### config.mk
export PLATFORM = ihp-sg13g2
export DESIGN_NAME = decode_stage_pipelined
export DESIGN_NICKNAME = d
export VERILOG_FILES = /design/src/rtl/decode_stage_pipelined.sv
export SDC_FILE = /design/constraint.sdc
export NUM_CORES = 1
export LEC_CHECK = 0
export ABC_AREA = 1
export BUFFER_PORTS_ARGS = -buffer_cell sg13g2_buf_2
export CAP_MARGIN = 20
export CORE_MARGIN = 17
export CORE_UTILIZATION = 60
export DETAILED_ROUTE_END_ITERATION = 7
export HOLD_SLACK_MARGIN = 0.12
export PLACE_DENSITY = 0.91
export SYNTH_ARGS = -nofsm -noshare
export SYNTH_HDL_FRONTEND = slang
export SYNTH_SLANG_ARGS = --single-unit
### constraint.sdc
create_clock -name clk -period 2.35 [get_ports clk]
set_input_delay 0.235 -clock clk [delete_from_list [all_inputs] [get_ports clk]]
set_output_delay 0.235 -clock clk [all_outputs]
set_load 0.02 [all_outputs]
### src/rtl/decode_stage_pipelined.sv
// Decode stage: register file with write-through bypass, load-use hazard
// detection, and a registered ID/EX boundary with flush/stall control.
// A saturating counter tracks how many load-use bubbles were inserted.
module decode_stage_pipelined #(
    parameter int W            = 16,
    parameter int N            = 3,
    parameter int CW           = 14,
    parameter int MEMREAD_BIT  = 4,
    parameter int REGWRITE_BIT = 2,
    parameter int ZERO_REG     = 0
) (
    input  logic          clk,
    input  logic          rst,
    input  logic          in_valid,
    input  logic [N-1:0]  src,
    input  logic [N-1:0]  dst,
    input  logic          uses_src,
    input  logic          uses_dst,
    input  logic [CW-1:0] ctrl_in,
    input  logic          wb_en,
    input  logic [N-1:0]  wb_addr,
    input  logic [W-1:0]  wb_data,
    input  logic          flush,
    input  logic          ex_stall,
    output logic          id_stall,
    output logic          out_valid,
    output logic [W-1:0]  out_rsrc,
    output logic [W-1:0]  out_rdst,
    output logic [N-1:0]  out_src,
    output logic [N-1:0]  out_dst,
    output logic [CW-1:0] out_ctrl,
    output logic [15:0]   bubble_cnt
);
    localparam int DEPTH = 1 << N;

    logic [W-1:0] regs [DEPTH];
    logic [W-1:0] rsrc;
    logic [W-1:0] rdst;
    logic         hazard;
    logic         bubble;

    // Operand reads: array value, overridden by same-cycle writeback,
    // with the hard-zero register masking even the bypass.
    always_comb begin
        rsrc = regs[src];
        rdst = regs[dst];
        if (wb_en && wb_addr == src) rsrc = wb_data;
        if (wb_en && wb_addr == dst) rdst = wb_data;
        if (ZERO_REG != 0 && src == '0) rsrc = '0;
        if (ZERO_REG != 0 && dst == '0) rdst = '0;
    end

    // Load-use hazard: a valid load in ID/EX whose destination feeds an
    // operand the instruction in IF/ID actually consumes.
    always_comb begin
        hazard = in_valid && out_valid
              && out_ctrl[MEMREAD_BIT] && out_ctrl[REGWRITE_BIT]
              && ((uses_src && out_dst == src) || (uses_dst && out_dst == dst))
              && !(ZERO_REG != 0 && out_dst == '0);
    end

    assign id_stall = (hazard | ex_stall) & ~flush;
    assign bubble   = flush | hazard | ~in_valid;

    // Register file: reset clears every entry; writes to the hard-zero
    // register are dropped.
    always_ff @(posedge clk) begin
        if (!rst) begin
            for (int i = 0; i < DEPTH; i++) regs[i] <= '0;
        end else if (wb_en && !(ZERO_REG != 0 && wb_addr == '0)) begin
            regs[wb_addr] <= wb_data;
        end
    end

    // ID/EX boundary: flush beats ex_stall; ex_stall holds; otherwise a
    // bubble (hazard, flush, or no instruction) or the decoded instruction.
    always_ff @(posedge clk) begin
        if (!rst) begin
            out_valid <= 1'b0;
            out_rsrc  <= '0;
            out_rdst  <= '0;
            out_src   <= '0;
            out_dst   <= '0;
            out_ctrl  <= '0;
        end else if (flush || !ex_stall) begin
            if (bubble) begin
                out_valid <= 1'b0;
                out_rsrc  <= '0;
                out_rdst  <= '0;
                out_src   <= '0;
                out_dst   <= '0;
                out_ctrl  <= '0;
            end else begin
                out_valid <= 1'b1;
                out_rsrc  <= rsrc;
                out_rdst  <= rdst;
                out_src   <= src;
                out_dst   <= dst;
                out_ctrl  <= ctrl_in;
            end
        end
    end

    // Count only bubbles actually inserted for load-use; saturate at max.
    always_ff @(posedge clk) begin
        if (!rst) begin
            bubble_cnt <= '0;
        end else if (!flush && !ex_stall && hazard && bubble_cnt != 16'hFFFF) begin
            bubble_cnt <= bubble_cnt + 16'd1;
        end
    end
endmodule

* After elaboration in Yosys (flattened, before gate mapping)
Memories as Yosys holds them, arrays and structs flattened.
Index checks and enable logic that the tools add are counted.
** Storage, ports and cells
- Bits in registers :: 69
- Memory bits (writable) :: 128
- Input bits :: 47
- Output and inout bits :: 70
- Word-level logic and storage cells :: 51
- Memories kept :: 1
** Memories
- regs :: words 8, bits a word 16, read ports 2, clocked after Yosys merged registers in 0, write ports 8, RTL line 36 : logic [W-1:0] regs [DEPTH];
** Operators by class
- Add/sub/neg operators :: 1
- Eq/ne operators :: 5
- Mux-type cells :: 15
- Bitwise logic cells :: 6
- Reductions and logical operators :: 16
** Operator list (number)
- $mux W16 :: 5
- $add A16 B1 Y16 const B :: 1
- $ne A16 B16 Y1 const B :: 1
- $reduce_or A16 Y1 :: 1
- $mux W14 :: 1
- $eq A3 B3 Y1 :: 4
- $logic_and A1 B1 Y1 :: 11
- $mux W3 :: 3
- $mux W1 :: 6
- $or A1 B1 Y1 :: 3
- $logic_not A1 Y1 :: 2
- $logic_or A1 B1 Y1 :: 2
- $not A1 Y1 :: 2
- $and A1 B1 Y1 :: 1

* Longest topological paths before layout
Gate-level depths: netlist of the first run.
- Depth in word-level cells :: 7
- Gate-level depth with buffers :: 13
- Gate-level depth less buffers :: 12

* Worst setup path before layout of the first run
Ideal clock, no wire load.
- Kind :: reg-to-reg
- From :: register bubble_cnt[0]
- To :: register bubble_cnt[2]
- Arrival time :: 1.334 ns
- Required time :: 2.232 ns
- Path slack :: 0.897 ns
- Stages on the path, launching flop included :: 13
- Path buffers :: 2
- Clock period less this slack :: 1.453 ns
- Cell sequence :: dfrbpq_1 nand2_2 nor3_2 nand4_1 nor2_2 nand3_1 nor3_2 nand3_1 buf_4 buf_16 nand3_1 nand2_2 nor2_2
** Between the ends
- Longest elaborated chain between the ends :: 2
- Elaborated cells between the ends (all ways) :: 3
- Those cells by class :: 1 x add/sub; 1 x eq/ne; 1 x reduce/logical
** Ends and longest elaborated chain
- from (decl) :: RTL line 32 : output logic [15:0] bubble_cnt
- from (signal assigned) :: RTL line 109 : bubble_cnt <= bubble_cnt + 16'd1;
- branches (longest 2 deep; another with $add A16 B1 Y16)
Parallel ways; which one is timed is not known.
A chain may end at the register's enable or synchronous reset.

* Worst setup path after layout of the first run
- From :: register bubble_cnt[0]
- To :: register bubble_cnt[3]
Same word-level chain as after synthesis.

==> qor.csv, run 1 <==
stage,metric,value,unit
outcome,status,"finished, violations left",
outcome,violated checks,fanout limit,
worst_setup_path,Critical Path RT,2.60,ns
yosys,sequential element share of the synthesized area,49.8,%
global_route,vias in the first global route,11575,
timing,Tcrit/Tclk final,93.3,%
yosys,most area-hungry cell type in the Yosys netlist,dfrbpq_1,
worst_setup_path,element type at the critical path start,register,
worst_setup_path,CP max FO,8,
yosys,"flops & latches, synth",197,
global_route,first-pass GRT wire length,84800,um
die,initial core utilization,61.0,%
cells_and_area,Antenna Cells,0,
timing,Fmax achieved,456,MHz
yosys,"Cell Area, Synth",19400,um^2
timing,"Hold Violations, Final",0,
cells_and_area,register area,9650,um^2
drt,vias,12458,
timing,max-fanout violation count,1,
timing,RSZ-0062 raised after global routing,no,
die,Well Taps,0,
power_and_ir_drop,Comb power frac,7.7,%
global_route,GRT overflow,0,
drt,vias per cell,6.78,
power_and_ir_drop,clock share of power,37.2,%
timing,# setup viols final,0,
placement,PortBufs,116,
drt,Metal4 WL,9440,um
drt,antenna-violating nets left,0,
clocking,Worst-Skew Late Latency,0.39,ns
timing,setup TNS,0,ns
cells_and_area,Layout Nets,1881,
clocking,clk sinks,197,
clocking,Resized Gates After CTS,0,
die,Die Ht,214,um
placement,post-detail-place hpwl,35700,um
global_route,GR Util All Layers,16.2,%
timing,"crit path setup slack, layout",0.158,ns
drt,post-DR wirelength/cell,30.5,um
global_route,largest net degree at the start of global routing,17,
clocking,Inserted Clock Buffers,49,
drt,final WL,56100,um
cells_and_area,Area Growth Syn to Fin,24.9,%
drt,drt pass-1 iters,5,
yosys,dominant cells by area after synthesis,"dfrbpq_1, o21ai_1, nand2_1, a21oi_1, inv_1",
clocking,TritonCTS clock tree,done,
clocking,H-tree levels,5,
cells_and_area,share of post-route cells with drive strength above 1,9.96,%
yosys,synth unique cells,29,
power_and_ir_drop,Psw,0.00160,W
drt,wl on Metal2,24400,um
die,Chip Width,214,um
timing,Max-slew headroom,80.3,%
drt,DRC Markers,0,
die,core box area,31800,um^2
yosys,synthesis warning total,1,
power_and_ir_drop,power density over the cells,349,nW/um^2
power_and_ir_drop,switching part of the total power,19.0,%
clocking,root buffer cell,buf_8,
timing,crit path time final,2.19,ns
die,Placement Rows,47,
worst_setup_path,Worst Path Arrival,2.44,ns
yosys,Synth Instances,1388,
job,Max-Cap Viols,0,
global_route,initial antenna violation count,0,
worst_setup_path,CP endpoint kind,register,
die,io pins,117,
clocking,register clock-pin slew on the reported worst setup and hold paths,0.03,ns
timing,worst-margin pin slew,0.495,ns
min_path,Worst Hold Class,input pin to register,
die,die area,45700,um^2
yosys,Yosys top cell area share,49.8,%
placement,Place WS,0.449,ns
cells_and_area,fill cell count,1212,
power_and_ir_drop,sequential share of power,55.1,%
yosys,Post-Syn Area per Cell,14.0,um^2
worst_setup_path,critical path class,register to register,
drt,DR iter-0 viols,1612,
power_and_ir_drop,worst vdd ir,0.0155,V
power_and_ir_drop,Leak,658,nW
placement,routability cong.,0.513,
cells_and_area,multi-input logic area,8190,um^2
timing,Worst Clk Skew,0.0147,ns
power_and_ir_drop,Cell Int Power,0.00686,W
drt,Metal3 wire length,21700,um
timing,final max-slew violation count,0,
clocking,clk buf depth,3,
sequential cells by signal, summed over array words and instances, names as in the netlist:
| name | flops |
|---|---|
| out_ctrl | 14 |
| out_valid | 1 |
| bubble_cnt | 16 |
| out_src | 3 |
| out_dst | 3 |
| regs | 128 |
| out_rdst | 16 |
| out_rsrc | 16 |
through the flow:
stage / instance area (um^2) / power [W] / cells / util [%] / hold slack [ns]
2_1_floorplan: 20800 / 0.00505 / 1584 / - / 0.268
3_3_place_gp: 22200 / 0.00524 / 1751 / 69.7 / 0.278
3_5_place_dp: 22200 / 0.00526 / 1751 / 69.7 / 0.282
4_1_cts: 24200 / 0.00834 / 1836 / 76.1 / 0.123
5_1_grt: 24200 / 0.00863 / 1837 / 76.1 / 0.145
6_report: 24200 / 0.00846 / 1837 / 76.1 / 0.158
final cells by class:
type,count,share of cell area (%)
Tie cell,197,5.90
Sequential cell,197,39.8
Multi-Input combinational cell,953,33.8
Clock buffer,49,6.21
Clock inverter,5,0.112
Timing Repair Buffer,298,11.0
Inverter,138,3.11
per-layer routing:
| layer | global-route usage (%) | share of wire [%] | vias to the layer above |
|---|---|---|---|
| Metal5 | 0.246 | 0.93 | - |
| Metal4 | 4.07 | 17 | 74 |
| Metal3 | 21.9 | 39 | 1244 |
| Metal2 | 41.1 | 44 | 5655 |
| Metal1 | - | - | 5485 |
synthesized netlist by cell type, drive strengths merged:
cell,n
and3,1
xnor2,8
nand2,309
nor2b,6
o21ai,250
tiehi,1
dfrbpq,197
a21oi,181
nand3b,1
mux2,1
nor2,85
xor2,1
nand4,6
nand2b,4
nand3,25
buf,99
inv,138
a221oi,1
nor3,11
a21o,1
a22oi,62
path summary, 6_finish.rpt:
kind         depth (start not counted)            end           from  slack (ns)
max                                 12  bubble_cnt[3]  bubble_cnt[0]        0.16
min                                  3   out_rdst[10]    wb_data[10]        0.16
max reg2reg                         12  bubble_cnt[3]  bubble_cnt[0]        0.16
min reg2reg                          2    regs[6][12]    regs[6][12]        0.29
cells in the final DEF, fill, tap and decap left out, types with 2 or more instances in the layout:
master and instances:
nor2b_1 6, a22oi_1 62, o21ai_1 250, buf_8 33, nand2_1 303, nand3_1 25
dlygate4sd3_1 31, nor2_2 5, nor3_1 9, buf_2 118, tiehi 197, a21oi_1 180
nand4_1 6, inv_1 142, buf_1 148, nand2_2 6, dfrbpq_1 197, xnor2_1 8
nor2_1 80, buf_16 16, nand2b_1 4, nor3_2 2
worst max-delay path, stage by stage (launching register included):
cell      delay, ns
dfrbpq_1       0.26
nand2_2        0.11
nor3_2         0.12
nand4_1        0.23
nor2_2         0.14
nand3_1        0.23
nor3_2         0.20
nand3_1        0.15
buf_1          0.17
buf_1          0.20
nand3_1        0.09
nand2_2        0.07
nor2_2         0.08
cells by family (layout without fill, tap and decap cells):
kind of cell | Yosys count | after routing | share of synthesized area (%)
flops | 197 | 197 | 49.8
mux | 1 | 1 | 0.0936
simple gates | 448 | 448 | 17.6
buf+inv | 237 | 490 | 7.97
compound gates | 495 | 495 | 23.8
xor+xnor | 9 | 9 | 0.674
other cells | 1 | 197 | 0.0374
power groups by stage:
stage,clock network [W],registers (W),logic (W)
floorplan,0,0.00471,0.000342
global placement,0,0.00470,0.000541
detailed placement,0,0.00470,0.000556
CTS,0.00308,0.00466,0.000604
global route,0.00327,0.00466,0.000702
finish,0.00315,0.00466,0.000652
what timing repair did:
item	CTS	global route
setup buffers	0	1
hold buffers	31	0
setup endpoints to repair	0	1
hold endpoints to repair	36	0
(Power assumes the default switching activity.)
==> run 2: changes to the inputs <==
GPL_TIMING_DRIVEN = 0   (was unset)
==> run 2 against run 1 <==
Against the previous run:
- the flow still finishes with violations (fanout limit)
- sequential cell count did not move
- clock skew fell by 0.0076 ns
- fmax rose by 2.9%
- clock power fell by 1%
- total power fell by 0.12%
- non-clock buffer count rose by 42
- sequential power barely moved
- die area did not move
- global-route usage rose by 0.12 points
- setup slack improved by 0.062 ns
- via count fell by 0.77%
- register-to-register slack improved by 0.06 ns
- critical endpoint unchanged
- largest power group unchanged
- highest routed layer unchanged
==> qor.csv, run 2 (same netlist as run 1, synthesis figures left out) <==
stage,metric,value,unit
outcome,status,"finished, violations left",
outcome,violated checks,fanout limit,
min_path,Worst Hold Depth,3,
worst_setup_path,Critical Path RT,2.61,ns
power_and_ir_drop,power density over the cells,344,nW/um^2
cells_and_area,most frequent cells in the layout,"nand2_1, o21ai_1, dfrbpq_1, tiehi, buf_1",
cells_and_area,register area,9650,um^2
drt,DRC Markers,0,
timing,# setup viols final,0,
timing,Max-slew headroom,85.4,%
worst_setup_path,Crit path largest cell delay,0.24,ns
min_path,Hold Path Origin,wb_data[15],
worst_setup_path,critical path class,register to register,
clocking,H-tree levels,5,
worst_setup_path,CP max stage cell,dfrbpq_1,
worst_setup_path,CP dominant cell by count,nand3_1,
worst_setup_path,Worst Path Arrival,2.39,ns
timing,Worst Clk Skew,0.00705,ns
worst_setup_path,"reg-to-reg slack, setup",0.22,ns
die,io pins,117,
drt,vias per cell,6.58,
timing,crit path time final,2.13,ns
clocking,Inserted Clock Buffers,49,
cells_and_area,multi-input logic area,8190,um^2
die,die area,45700,um^2
clocking,Worst-Skew Late Latency,0.38,ns
min_path,Worst Hold Class,input pin to register,
cells_and_area,non-filler instance count after layout,1879,
clocking,"Hold-fix buffers, CTS",30,
global_route,initial antenna violation count,0,
cells_and_area,Layout Nets,1923,
worst_setup_path,R2R cell count,14,
worst_setup_path,CP max FO,8,
cells_and_area,Post-Route Utilization,77.2,%
global_route,vias in the first global route,11595,
die,Placement Rows,47,
drt,antenna-violating nets left,0,
worst_setup_path,element type at the critical path start,register,
placement,post-detail-place hpwl,41100,um
job,Max-Cap Viols,0,
cells_and_area,number of flip-flops in the largest register,128,
timing,setup TNS,0,ns
clocking,clk buf depth,3,
timing,RSZ-0062 raised after global routing,no,
cells_and_area,"most common cell after layout, fill and taps aside",nand2_1,
timing,worst-margin pin slew,0.367,ns
die,Die Ht,214,um
worst_setup_path,reg-to-reg critical path startpoint,bubble_cnt[0],
power_and_ir_drop,worst vdd ir,0.00718,V
drt,vias,12362,
global_route,GRT overflow,0,
worst_setup_path,reg2reg end,bubble_cnt[3],
worst_setup_path,CP bufs+invs,4,
placement,DP Cell Count,1794,
timing,Tcrit/Tclk final,90.6,%
clocking,register clock-pin slew on the reported worst setup and hold paths,0.03,ns
timing,Fmax achieved,469,MHz
global_route,GR Util All Layers,16.3,%
clocking,Resized Gates After CTS,0,
die,Chip Width,214,um
worst_setup_path,Crit path max-delay family,simple AND/OR/NAND/NOR gates,
drt,final WL,56700,um
timing,"Hold Violations, Final",0,
timing,Fin Hold WS,0.174,ns
drt,drt pass-1 iters,5,
global_route,first-pass GRT wire length,84500,um
placement,routability cong.,0.561,
cells_and_area,Biggest register,regs,
min_path,hold worst-path end,out_rsrc[15],
die,initial core utilization,61.0,%
drt,post-DR wirelength/cell,30.2,um
worst_setup_path,critical path cell sequence,"nand2_2, nor3_2, nand4_1, nor2_2, nand3_1, nor3_2, nand3_1, buf_4, buf_1, buf_16, buf_1, nand3_1, nand2_2, nor2_2",
global_route,largest net degree at the start of global routing,17,
cells_and_area,Antenna Cells,0,
placement,PortBufs,108,
clocking,clk sinks,197,
die,Well Taps,0,
power_and_ir_drop,Tot Pwr,0.00845,W
drt,DR iter-0 viols,1481,
timing,max-fanout violation count,1,
clocking,postcts setup bufs,0,
worst_setup_path,CP endpoint kind,register,
cells_and_area,fill cell count,1218,
cells_and_area,Area Growth Syn to Fin,26.7,%
die,core box area,31800,um^2
clocking,root buffer cell,buf_8,
power_and_ir_drop,Leak,636,nW
timing,final max-slew violation count,0,
clocking,TritonCTS clock tree,done,
cells_and_area,share of post-route cells with drive strength above 1,9.63,%
[run 2: cell count changes in the layout (fill, tap and decap cells not counted), sizes merged]
cell         delta
dlygate4sd3     -1
buf            +43
[run 2: power breakdown]
part | switching [W] | total (W) | internal [W]
Combinational | 0.000474 | 0.000679 | 0.000204
Sequential | 0.0000328 | 0.00466 | 0.00463
Clock | 0.00108 | 0.00311 | 0.00203
Total | 0.00158 | 0.00845 | 0.00686
[run 2: final cells by class]
type | count | area share [%]
inverters | 138 | 3.07
clock buffers | 49 | 6.12
plain buffers | 99 | 3.23
multi-input cells | 953 | 33.3
clock inverters | 5 | 0.111
repair buffers | 241 | 9.03
tie cells | 197 | 5.82
flip-flops and latches | 197 | 39.3
[run 2: worst max path at each step]
stage / start / endpoint / slack [ns] / cells past startpoint
5_1_grt: bubble_cnt[0] / bubble_cnt[3] / 0.13 / 14
2_1_floorplan: bubble_cnt[0] / bubble_cnt[2] / 0.90 / 12
4_1_cts: bubble_cnt[0] / bubble_cnt[3] / 0.30 / 13
3_3_place_gp: src[2] / out_rsrc[12] / 0.56 / 10
6_report: bubble_cnt[0] / bubble_cnt[3] / 0.22 / 14
3_5_place_dp: src[0] / out_rsrc[9] / 0.25 / 14
[run 2: routing by layer]
metal   up-vias  global-route usage (%)  part of all wire, %  wire [um]
Metal1     5567                       -                    -          -
Metal2     5492                    40.3                   43      24200
Metal3     1204                    23.5                   40      22700
Metal4       99                    3.69                   16       9140
Metal5        -                  0.0462                  1.1        598
[run 2: through the flow]
stage	cell area [um^2]	setup WS (ns)
floorplan	20800	0.897
global placement	21800	0.559
detailed placement	22500	0.247
CTS	24600	0.297
global route	24600	0.130
finish	24600	0.220
[run 2: worst min-delay path, stage by stage]
cell	delay, ns
buf_2	0.07
o21ai_1	0.14
a21oi_1	0.07
==> run 3: changes to the inputs <==
ABC_AREA = 0   (was 1)
CORE_UTILIZATION = 45   (was 60)
CTS_CLUSTER_SIZE = 7   (was unset)
PLACE_DENSITY = 0.73   (was 0.91)
==> run 3 against run 2 <==
Against the previous run:
- the run still ends with fanout limit unresolved
- die area rose by 28%
- routed wire length fell by 11%
- hold slack improved by 0.0076 ns
- critical path depth fell by 8
- non-clock buffer count fell by 18
- fmax rose by 36%
- sequential cell count did not move
- largest power group unchanged
==> qor.csv, run 3 <==
stage,metric,value,unit
outcome,status,"finished, violations left",
outcome,violated checks,fanout limit,
yosys,Synth top cells by count,"nand2_1, o21ai_1, dfrbpq_1",
cells_and_area,share of post-route cells with drive strength above 1,10.7,%
die,io pins,117,
drt,drt pass-1 iters,5,
drt,final WL,50600,um
drt,Metal4 WL,3500,um
timing,max-fanout violation count,1,
min_path,Worst Hold Class,input pin to register,
worst_setup_path,reg-to-reg critical path startpoint,out_dst[2],
global_route,largest net degree at the start of global routing,17,
die,initial core utilization,45.9,%
cells_and_area,fill cell count,2238,
yosys,Synth Flop Type,dfrbpq_1,
yosys,most common cell in the netlist,nand2_1,
drt,DRC Markers,0,
global_route,GRT overflow,0,
global_route,first-pass GRT wire length,74500,um
yosys,most area-hungry cell type in the Yosys netlist,dfrbpq_1,
clocking,clk sinks,197,
timing,Worst Clk Skew,0.0101,ns
yosys,Yosys top cell area share,49.8,%
clocking,root buffer cell,buf_8,
global_route,initial antenna violation count,0,
cells_and_area,number of flip-flops in the largest register,128,
placement,Place WS,0.549,ns
placement,DP Cell Count,1511,
cells_and_area,Antenna Cells,0,
cells_and_area,non-filler instance count after layout,1595,
clocking,Inserted Clock Buffers,49,
yosys,synth unique cells,33,
power_and_ir_drop,worst vdd ir,0.0211,V
drt,post-DR wirelength/cell,31.7,um
job,Max-Cap Viols,0,
cells_and_area,Biggest register,regs,
timing,worst-margin pin slew,0.483,ns
timing,# setup viols final,0,
yosys,Synth Instances,1130,
clocking,clk buf depth,3,
drt,DR iter-0 viols,822,
drt,antenna-violating nets left,0,
worst_setup_path,element type at the critical path start,register,
yosys,"flops & latches, synth",197,
timing,Fmax achieved,640,MHz
drt,wl on Metal2,23900,um
worst_setup_path,Critical Path RT,2.12,ns
die,die area,58400,um^2
power_and_ir_drop,Leak,1260,nW
worst_setup_path,Worst Path Arrival,1.33,ns
yosys,Post-Syn Area per Cell,17.2,um^2
yosys,dominant cells by area after synthesis,"dfrbpq_1, nand2_1, mux4_1, o21ai_1, buf_1",
timing,Max-slew headroom,80.8,%
clocking,TritonCTS clock tree,done,
placement,post-detail-place hpwl,39800,um
cells_and_area,Layout Nets,1639,
drt,vias,9713,
placement,routability cong.,0.524,
placement,PortBufs,93,
die,Chip Width,242,um
drt,Metal3 wire length,23100,um
worst_setup_path,critical path class,register to output pin,
timing,"crit path setup slack, layout",0.787,ns
timing,final max-slew violation count,0,
power_and_ir_drop,power density over the cells,341,nW/um^2
worst_setup_path,CP endpoint kind,output pin,
min_path,Hold Path Origin,wb_addr[2],
die,Die Ht,242,um
clocking,H-tree levels,5,
die,Placement Rows,54,
timing,crit path time final,1.56,ns
timing,Tcrit/Tclk final,66.5,%
global_route,vias in the first global route,9695,
die,Well Taps,0,
timing,"Hold Violations, Final",0,
clocking,register clock-pin slew on the reported worst setup and hold paths,0.03,ns
cells_and_area,most frequent cells in the layout,"nand2_1, o21ai_1, dfrbpq_1, tiehi, buf_1",
cells_and_area,"most common cell after layout, fill and taps aside",nand2_1,
clocking,Resized Gates After CTS,0,
yosys,synthesis warning total,1,
timing,RSZ-0062 raised after global routing,no,
worst_setup_path,CP max FO,4,
die,core box area,42200,um^2
drt,vias per cell,6.09,
global_route,GR Util All Layers,11.4,%
yosys,"Cell Area, Synth",19400,um^2
cells_and_area,Area Growth Syn to Fin,25.6,%
worst_setup_path,CP startpoint,out_dst[2],
timing,setup TNS,0,ns
yosys,sequential element share of the synthesized area,49.8,%
timing,Fin Hold WS,0.181,ns
clocking,Worst-Skew Late Latency,0.38,ns
==> run 3: changes by cell type after synthesis, sizes merged, moves of 11 or more <==
cell	previous run	this run
nand3	25	61
a22oi	62	0
a21oi	181	9
inv	138	44
o21ai	250	212
nand2	309	346
nor2	85	20
and2	0	11
mux4	0	63
==> run 3: worst max-delay path, cell delays in order, from the launching register on <==
cell,delay [ns]
dfrbpq_1,0.23
xnor2_1,0.12
nand4_1,0.24
a21oi_1,0.16
nor2_1,0.05
nor2_1,0.05
buf_2,0.11
==> run 3: metal layers <==
layer   track usage, %  vias up  part of all wire, %
Metal1               -     4814                    -
Metal2            27.0     4511                   47
Metal3            18.5      382                   46
Metal5               0        -                0.030
Metal4            1.06        6                  6.9
==> run 3: logic make-up after synthesis <==
logic type,count (synthesis),synth area share [%]
xor+xnor,13,0.973
flops,197,49.8
other cells,1,0.0374
compound gates,227,10.8
simple gates,469,19.0
mux,72,13.2
buf+inv,151,6.23
==> run 3: path summary, 6_finish.rpt <==
check	cells past startpoint	endpoint	slack (ns)
worst max register to register	8	out_ctrl[10]	0.85
worst min register to register	2	out_rsrc[15]	0.28
worst min-delay path	4	regs[0][0]	0.18
worst max-delay path	6	id_stall	0.79
==> run 3: what timing repair did <==
action / in CTS / in global routing
setup buffers: 0 / 0
hold buffers: 30 / 0
endpoints found under the hold margin: 43 / 0
setup endpoints to repair: 0 / 0
==> run 3: per-stage QoR <==
step / utilization (%) / area (um^2) / total power, W
floorplan: - / 20800 / 0.00502
global placement: 51.3 / 21700 / 0.00516
detailed placement: 52.9 / 22300 / 0.00520
CTS: 57.7 / 24300 / 0.00829
global route: 57.7 / 24300 / 0.00849
finish: 57.7 / 24300 / 0.00830
==> run 3: layout make-up <==
cell class	count	area, um^2	share of cell area, %
clock inverters	5	27.2	0.112
inverters	44	241	0.991
plain buffers	107	967	3.97
clock buffers	49	1500	6.18
repair buffers	215	2000	8.22
tie cells	197	1430	5.87
multi-input cells	781	8520	35.0
flip-flops and latches	197	9650	39.6
==> run 3: power by group <==
group	internal, W	switching, W	total [W]
Sequential	0.00461	0.0000275	0.00464
Combinational	0.000251	0.000317	0.000568
Clock	0.00203	0.00106	0.00309
Total	0.00689	0.00141	0.00830
